--- src/rtl/generation_scheduler.sv ---
`default_nettype none
// ============================================================================
// Module   : generation_scheduler
// Function : Sequences InitPop, Selection and mutation passes for MAX_GEN
//            generations, reporting each completed count over the UART.
// Revision : 1.0 - initial release
// ============================================================================
module generation_scheduler #(
    parameter int MAX_GEN = 16,
    parameter int TIMEOUT = 1000000
) (
    input  logic        clk,
    input  logic        rst_n,
    input  logic        start,
    input  logic        abort,
    input  logic        init_done,
    input  logic        sel_done,
    input  logic        mut_done,
    input  logic        uart_busy,
    output logic        init_start,
    output logic        sel_start,
    output logic        mut_start,
    output logic        uart_transmit,
    output logic [7:0]  uart_byte,
    output logic [15:0] gen_count,
    output logic [2:0]  state_out,
    output logic        busy,
    output logic        error
);

    localparam int                c_WD_W     = (TIMEOUT > 1) ? $clog2(TIMEOUT) : 1;
    localparam logic [c_WD_W-1:0] c_WD_LAST  = c_WD_W'(TIMEOUT - 1);
    localparam logic [15:0]       c_GEN_LAST = 16'(MAX_GEN);
    localparam logic [15:0]       c_GEN_SAT  = 16'hFFFF;

    typedef enum logic [2:0] {
        S_IDLE   = 3'd0,
        S_INIT   = 3'd1,
        S_SEL    = 3'd2,
        S_MUT    = 3'd3,
        S_REPORT = 3'd4,
        S_DONE   = 3'd5,
        S_ERROR  = 3'd6
    } state_t;

    state_t              r_state;
    logic                r_init_start;
    logic                r_sel_start;
    logic                r_mut_start;
    logic                r_uart_tx;
    logic [7:0]          r_uart_byte;
    logic [15:0]         r_gen;
    logic                r_error;
    logic [c_WD_W-1:0]   r_wd;

    logic                w_wd_expired;

    assign w_wd_expired = (r_wd == c_WD_LAST);

    // A strobe register being high marks the entry cycle of its state; the
    // matching done input is not yet meaningful then.
    always_ff @(posedge clk or negedge rst_n) begin
        if (!rst_n) begin
            r_state      <= S_IDLE;
            r_init_start <= 1'b0;
            r_sel_start  <= 1'b0;
            r_mut_start  <= 1'b0;
            r_uart_tx    <= 1'b0;
            r_uart_byte  <= 8'd0;
            r_gen        <= 16'd0;
            r_error      <= 1'b0;
            r_wd         <= '0;
        end else begin
            r_init_start <= 1'b0;
            r_sel_start  <= 1'b0;
            r_mut_start  <= 1'b0;
            r_uart_tx    <= 1'b0;
            if (abort) begin
                r_state <= S_IDLE;
                r_wd    <= '0;
            end else begin
                case (r_state)
                    S_IDLE, S_DONE, S_ERROR: begin
                        if (start) begin
                            r_state      <= S_INIT;
                            r_init_start <= 1'b1;
                            r_gen        <= 16'd0;
                            r_error      <= 1'b0;
                            r_wd         <= '0;
                        end
                    end
                    S_INIT: begin
                        if (init_done && !r_init_start) begin
                            r_state     <= S_SEL;
                            r_sel_start <= 1'b1;
                            r_wd        <= '0;
                        end else if (w_wd_expired) begin
                            r_state <= S_ERROR;
                            r_error <= 1'b1;
                            r_wd    <= '0;
                        end else begin
                            r_wd <= r_wd + 1'b1;
                        end
                    end
                    S_SEL: begin
                        if (sel_done && !r_sel_start) begin
                            r_state     <= S_MUT;
                            r_mut_start <= 1'b1;
                            r_wd        <= '0;
                        end else if (w_wd_expired) begin
                            r_state <= S_ERROR;
                            r_error <= 1'b1;
                            r_wd    <= '0;
                        end else begin
                            r_wd <= r_wd + 1'b1;
                        end
                    end
                    S_MUT: begin
                        if (mut_done && !r_mut_start) begin
                            r_state <= S_REPORT;
                            r_wd    <= '0;
                            if (r_gen != c_GEN_SAT) begin
                                r_gen <= r_gen + 16'd1;
                            end
                        end else if (w_wd_expired) begin
                            r_state <= S_ERROR;
                            r_error <= 1'b1;
                            r_wd    <= '0;
                        end else begin
                            r_wd <= r_wd + 1'b1;
                        end
                    end
                    S_REPORT: begin
                        // No watchdog here: the UART may stall indefinitely.
                        if (r_uart_tx) begin
                            r_wd <= '0;
                            if (r_gen == c_GEN_LAST) begin
                                r_state <= S_DONE;
                            end else begin
                                r_state     <= S_SEL;
                                r_sel_start <= 1'b1;
                            end
                        end else if (!uart_busy) begin
                            r_uart_tx   <= 1'b1;
                            r_uart_byte <= r_gen[7:0];
                        end
                    end
                    default: begin
                        r_state <= S_IDLE;
                        r_wd    <= '0;
                    end
                endcase
            end
        end
    end

    assign init_start    = r_init_start;
    assign sel_start     = r_sel_start;
    assign mut_start     = r_mut_start;
    assign uart_transmit = r_uart_tx;
    assign uart_byte     = r_uart_byte;
    assign gen_count     = r_gen;
    assign state_out     = r_state;
    assign error         = r_error;
    assign busy          = (r_state == S_INIT) || (r_state == S_SEL) ||
                           (r_state == S_MUT)  || (r_state == S_REPORT);

endmodule
`default_nettype wire

--- config.mk ---
export PLATFORM = asap7
export DESIGN_NAME = generation_scheduler
export DESIGN_NICKNAME = d
export VERILOG_FILES = /design/src/rtl/generation_scheduler.sv
export SDC_FILE = /design/constraint.sdc
export NUM_CORES = 1
export LEC_CHECK = 0
export ABC_AREA = 1
export BUFFER_PORTS_ARGS = -buffer_cell BUFx2_ASAP7_75t_R
export CAP_MARGIN = 0
export CORE_MARGIN = 1.2
export CORE_UTILIZATION = 23
export CORNER = WC
export CTS_CLUSTER_SIZE = 20
export DETAILED_ROUTE_END_ITERATION = 6
export PLACE_DENSITY_LB_ADDON = 0.2
export SYNTH_ARGS = -nofsm -noshare
export SYNTH_HDL_FRONTEND = slang
export SYNTH_SLANG_ARGS = --single-unit
--- constraint.sdc ---
# times in ps, capacitances in fF
create_clock -name clk -period 690 [get_ports clk]
set_input_delay 0 -clock clk [delete_from_list [all_inputs] [get_ports clk]]
set_output_delay 0 -clock clk [all_outputs]
set_load 10 [all_outputs]
### Word-level counts from Yosys, hierarchy flattened

Cells that the tools add are included.

* reductions and logical operators: 17
* muxes and demuxes: 42
* equal/unequal tests: 17
* bitwise operators: 3
* add/sub/neg operators: 2

Operators with widths (count)
* $mux 20: 7
* $pmux 20 s5: 1
* $mux 16: 3
* $pmux 16 s2: 1
* $mux 3: 8
* $add 20x1->20 const B: 1
* $eq 20x20->1 const B: 1
* $mux 1: 19
* $add 16x1->16 const B: 1
* $eq 16x5->1 const B: 1
* $ne 16x16->1 const B: 1
* $pmux 3 s5: 1
* $ne 2x2->1 const B: 6
* $eq 3x3->1 const B: 3
* $eq 3x2->1 const B: 2
* $ne 3x3->1 const B: 2
* $reduce_and 6->1: 1
* $reduce_and 5->1: 1
* $pmux 1 s4: 1
* $reduce_and 4->1: 1
* $reduce_bool 4->1: 1
* $eq 3x1->1 const B: 1
* $logic_and 1x1->1: 3
* $logic_not 1->1: 3
* 7 further kinds: 11

* bits of input ports: 8
* logic and storage cells: 90
* bits in registers: 52
* output and inout bits: 33

### Depth between registers and ports, before layout

Gate-level depths: netlist of the first run.

* depth after elaboration: 5
* depth in mapped cells: 10

### Worst setup path before layout of the first run

OpenSTA, ideal clock, no wires.

* path kind: reg-to-reg
* from: reg r_gen[12], in the netlist gen_count[12]
* to: reg r_gen[12], in the netlist gen_count[12]
* data required time: 653.6 ps
* path buffers: 1
* arrival: 468.7 ps
* slack: 185.0 ps
* clock period less this slack: 505.0 ps
* stages on the path, launching flop included: 8
* path through: DFFASRHQNx1 -> INVx1 -> AND4x2 -> INVx2 -> OAI21x1 -> BUFx12f -> NAND2x2 -> NAND2x2

* cells in the longest elaborated chain, start to end: 4

Ends and longest elaborated chain
* start, declared: RTL line 52 `logic [15:0] r_gen;`
* start signal, assigned: RTL line 123 `r_gen <= r_gen + 16'd1;`
* $add 16x1->16: RTL line 123
* $mux 16: RTL line 122 `if (r_gen != c_GEN_SAT) begin`
* $mux 16: RTL line 119 `if (mut_done && !r_mut_start) begin`
* $pmux 16 s2: RTL line 82 `case (r_state)`

Several ways; a longest one is shown, not always the timed one. The select of a mux whose other input is x is not followed.
A chain may end at the register's enable or synchronous reset.

### Worst setup path in the final report of the first run

* from: reg r_state[0], in the netlist state_out[0]
* to: reg r_gen[5], in the netlist gen_count[5]

* cells in the longest elaborated chain, start to end: 4

Ends and longest elaborated chain
* start, declared: RTL line 46 `state_t r_state;`
* start signal, assigned: RTL line 64 `r_state <= S_IDLE;`
* start signal, assigned: RTL line 79 `r_state <= S_IDLE;`
* start signal, assigned: RTL line 85 `r_state <= S_INIT;`
* $eq 3x3->1 or $logic_not 3->1 (tied branches): RTL line 82
* $reduce_or 3->1: RTL line 82
* $ne 2x2->1 (no source line) or $reduce_bool 2->1 (tied branches)
* $reduce_and 5->1 (no source line)

Several ways; a longest one is shown, not always the timed one.

==> run metrics, run 1 <==
outcome=finished clean; worst min-delay path endpoint=r_wd[0]; Synth Instances=417; Yosys reg bits=52; Hold Path Depth=6; drc violations=0; register area share after synthesis=0.350; Die Y=18.1 µm; fmax=1870 MHz; Yosys Warn Count=1; final number of setup-violating endpoints=0; I/O Pins=41; final setup TNS=0 ps; FF-to-FF End=gen_count[5]; area share of the largest cell type after synthesis=0.350; Final Hold Viols=0; Worst-path clk slew=47 ps; syn_area_per_cell=0.135 µm²; Leak=0.673 µW; Layout area overhead=15.0%; Final ANT Viol Nets=0; Req. time, crit path=751 ps; Worst R2R Start=state_out[0]; Ant. Diodes=0; Placed Cells=605; Num Clock Sinks=52; top cell type by total area after synthesis=DFFASRHQNx1; port bufs=40; Yosys cell types=38; worst hold start=start; Post-synth top cells=DFFASRHQNx1 (52), NAND2x1 (50), INVx1 (48); Seq. cell area=19.7 µm²; GPL Wtd Cong=0.523; VDD IR max=0.972 mV; area occupied by multi-input gates=31.3 µm²; GRT Overall Usage=0.0467; postcts setup bufs=0; starting DRC count in detailed routing=61; Worst R2R Path Depth=8; root buf cell=BUFx4; DR WL/cell=1.89 µm; most common cell in the synthesized netlist=DFFASRHQNx1; type of the worst setup path=reg2reg; Rows=57; Clock Path Buffers=2; hpwl dp=893 µm; reg-to-reg slack, setup=154 ps; WP data arrival=597 ps; number of global-route vias before repair=3,624; CTS tree=built; die area=326 µm²; final period utilization=0.776; minimum clock period=536 ps; Crit. End Element=flop; wire length on M2=511 µm; CTS Buf Count=5; max cap viols=0; Initial Util=0.235; async set-or-reset flop fraction in the synthesized netlist=1.00; Via density=5.94; Mapped Area=56.4 µm²; GR Overflow Total=0; Worst-Skew Late Latency=89 ps; final slew viol count=0; Synth area leaders=DFFASRHQNx1 (35%), NAND2x1 (7.8%), NOR2x1 (6.2%); Pwr per Cell Area=2190 mW/mm²; global-route wire length before repair=1920 µm; Fillers=1,133; ys flop type=DFFASRHQNx1; total length of routed wires=1180 µm; Total Nets Final=519; H-tree depth=2; Critical Path Source Type=flop; Tightest Hold Check Type=in2reg; RSZ-0062 raised after global routing=no; drt pass-1 iters=3; M4 wire len=72 µm; CP Max Fanout=21; largest net degree at the start of global routing=33; Die Wd=18.1 µm; Worst slew margin=0.242; Core Region=240 µm²; routed vias=3,716; fin cells=626; Worst-Margin Slew=242 ps; M3 routed WL=572 µm; share of cells above drive strength 1=0.285; Worst Skew=6.17 ps
==> through the flow <==
step / total power [µW] / hold slack [ps] / worst slack, ps / instance area, µm² / util
floorplan: 95.9 / -28.2 / 185 / 58.6 / -
global placement: 103 / 39.0 / 166 / 63.0 / 0.262
detailed placement: 103 / 39.9 / 156 / 63.0 / 0.262
CTS: 144 / 2.61 / 153 / 64.8 / 0.270
global route: 149 / 4.66 / 134 / 64.8 / 0.270
finish: 142 / 6.57 / 154 / 64.8 / 0.270
==> state kept, by name, indices dropped and copies added, names as in the netlist <==
register	cells
sel_start	1
init_start	1
error	1
uart_byte	8
gen_count	16
mut_start	1
r_wd	20
state_out	3
uart_transmit	1
==> power breakdown <==
| part | switching (µW) | internal, µW | total [µW] |
|---|---|---|---|
| Combinational | 39.2 | 15.2 | 54.9 |
| Clock | 24.3 | 15.8 | 40.2 |
| Sequential | 3.32 | 43.6 | 47.0 |
==> worst max-delay path by stage <==
stage | start | end | slack, ps
2_1_floorplan | gen_count[12] | gen_count[12] | 185
3_3_place_gp | state_out[0] | gen_count[5] | 166
3_5_place_dp | state_out[0] | gen_count[5] | 156
4_1_cts | state_out[0] | gen_count[5] | 153
5_1_grt | state_out[0] | gen_count[5] | 134
6_report | state_out[0] | gen_count[5] | 154
==> layer usage <==
metal	track usage	part of all wire	vias up
M4	0.0146	0.061	24
M7	0	0	-
M1	-	-	1465
M6	0	0	0
M5	0.0123	0.022	0
M2	0.111	0.43	2116
M3	0.0903	0.48	111
==> critical path, cell delays in order, from the launching register on <==
cell	delay [ps]
DFFASRHQNx1	138
INVx4	30
AND3x4	70
AND4x2	70
INVx2	14
OAI21x1	53
BUFx6f	77
NAND2x1	26
NAND2x1	23
==> logic make-up after synthesis <==
logic type             count (synthesis)  share of synthesized area
AND/OR/NAND/NOR                      179                      0.332
buffers and inverters                 84                     0.0934
flip-flops                            52                      0.350
other                                  1                   0.000776
AO/OA/AOI/OAI                         81                      0.167
XOR/XNOR                              20                     0.0569
==> cells in the final DEF, fill, tap and decap left out, types with 4 or more instances in the layout <==
master / synthesis / layout
AND2x2: 14 / 14
AND3x1: 21 / 21
AND4x1: 9 / 9
AO21x1: 20 / 20
AOI21x1: 10 / 10
BUFx2: 7 / 55
BUFx4: 0 / 5
DFFASRHQNx1: 52 / 52
INVx1: 48 / 48
INVx2: 13 / 13
INVx4: 4 / 5
NAND2x1: 50 / 50
NAND2x2: 17 / 17
NAND3x1: 7 / 7
NOR2x1: 40 / 40
OAI21x1: 28 / 28
OAI22x1: 18 / 18
OR4x1: 4 / 4
TIEHIx1: 1 / 52
XOR2x2: 17 / 17
==> layout make-up <==
cell class	instances	area share
Clock buffer	7	0.0117
Clock inverter	1	0.00135
Inverter	65	0.0495
Multi-Input combinational cell	280	0.484
Sequential cell	52	0.304
Tap cell	114	0.0513
Tie cell	52	0.0351
Timing Repair Buffer	55	0.0630
==> timing repair <==
| item | CTS | global route |
|---|---|---|
| gates resized for setup | 0 | 0 |
| hold buffers | 13 | 0 |
| hold endpoints to repair | 42 | 0 |
(Power assumes the default switching activity.)
==> run 2, diff against run 1 <==
==> constraint.sdc (replaced) <==
# times in ps, capacitances in fF
create_clock -name clk -period 450 [get_ports clk]
set_input_delay 0 -clock clk [delete_from_list [all_inputs] [get_ports clk]]
set_output_delay 0 -clock clk [all_outputs]
set_load 10 [all_outputs]
==> run metrics, run 2 (synthesized netlist as in run 1, its figures left out) <==
GPL Wtd Cong=0.510; total length of routed wires=1260 µm; Top cell by count, worst path=BUFx6f; final slew viol count=0; Num Clock Sinks=52; most frequent cells in the layout=BUFx2 (96), DFFASRHQNx1 (52), TIEHIx1 (52); root buf cell=BUFx4; Initial Util=0.235; setup ws final=3.62 ps; M4 wire len=64 µm; Worst-path clk slew=50 ps; Pwr per Cell Area=3360 mW/mm²; Top reg by flops=r_wd; Rows=57; Total Nets Final=577; fin cells=684; GRT Overall Usage=0.0482; share of cells above drive strength 1=0.367; max reg flops=20; final number of setup-violating endpoints=0; H-tree depth=2; CP cell instances=BUFx2 -> OR3x1 -> BUFx6f -> OR4x1 -> BUFx6f -> NOR2x1 -> AO21x1; type of the worst setup path=reg2reg; CP Max Fanout=17; Die Wd=18.1 µm; Crit-path slowest cell=DFFASRHQNx1; Highest Signal Layer=M5; routed vias=3,983; GR Overflow Total=0; Ant. Diodes=0; WP data arrival=511 ps; commonest non-fill, non-tap cell in the layout=BUFx2; Core Region=240 µm²; Final Hold Viols=0; CTS tree=built; Clock Path Buffers=2; Final ANT Viol Nets=0; max cap viols=0; Req. time, crit path=515 ps; starting DRC count in detailed routing=64; Worst slew margin=0.354; fmax=2240 MHz; largest net degree at the start of global routing=28; Via density=5.82; outcome=finished clean; port bufs=40; Leak=0.805 µW; Setup WS pre-CTS=-4.49 ps; die area=326 µm²; drc violations=0; Top Family by Delay on Critical Path=simple AND/OR/NAND/NOR gates; M3 routed WL=605 µm; VDD IR max=1.25 mV; Worst-Skew Late Latency=91 ps; wire length on M2=565 µm; Tightest Hold Check Type=in2async; drt pass-1 iters=3; CTS Buf Count=5; minimum clock period=446 ps; Critical Path Source Type=flop; final core occ=0.292; final period utilization=0.992; Layout area overhead=24.6%; Worst Skew=7.28 ps; RSZ-0062 raised after global routing=yes; hpwl dp=940 µm; global-route wire length before repair=1990 µm; Worst-Margin Slew=207 ps; max incr delay on CP=128 ps; Die Y=18.1 µm; DR WL/cell=1.85 µm; Worst Path Buf+Inv=3; I/O Pins=41; Crit. End Element=flop; Placed Cells=641; number of global-route vias before repair=3,823
-- run 2: worst register-to-register path, stage delays in order, from the launching register on --
cell and delay, ps:
DFFASRHQNx1 128, BUFx2 53, OR3x1 56, BUFx6f 35, OR4x1 57, BUFx6f 42
NOR2x1 25, AO21x1 27
-- run 2: where the power goes --
part           switching (µW)  internal (µW)
registers                2.71           66.8
clock network            40.5           19.0
logic                    68.0           38.1
total                     111            124
-- run 2: final timing paths --
kind	from	to	slack [ps]	cells past startpoint
worst min register to register	r_wd[3]	r_wd[3]	81	1
worst min-delay path	rst_n	uart_byte[1]	7	5
worst max-delay path	state_out[2]	uart_byte[7]	4	7
min in group clk	sel_done	state_out[2]	11	7
worst max register to register	state_out[2]	uart_byte[7]	4	7
max in group asynchronous	rst_n	gen_count[11]	347	5
-- run 2: final cells by class --
class                   count  area (µm²)
fillers                  1157         170
multi-input cells         280        31.5
flip-flops and latches     52        19.7
repair buffers            113        9.24
inverters                  65        3.41
well taps                 114        3.32
tie cells                  52        2.27
clock buffers               5       0.510
clock inverters             3       0.277
-- run 2: metrics by stage --
stage          TNS (ps)  power (µW)  area, µm²  hold WS [ps]
2_1_floorplan      -867         147       58.9         -28.2
3_3_place_gp     -0.786         165       66.1          40.1
3_5_place_dp      -4.49         165       66.1          39.5
4_1_cts               0         232       68.8          7.11
5_1_grt            -101         248       70.2          8.00
6_report              0         236       70.2          6.72
-- run 2: layer usage --
layer | global-route usage | vias to the layer above
M1 | - | 1581
M2 | 0.116 | 2268
M3 | 0.0936 | 109
M4 | 0.0138 | 25
M5 | 0.0119 | 0
M6 | 0 | 0
M7 | 0 | -
-- run 2: repair_timing --
| action | CTS | global route |
|---|---|---|
| pin swaps | 1 | 6 |
| cloned | 0 | 2 |
| setup buffers | 5 | 11 |
| gates resized for setup | 7 | 16 |
| hold endpoints to repair | 38 | 0 |
| setup endpoints to repair | 10 | 37 |
| hold buffers | 17 | 0 |
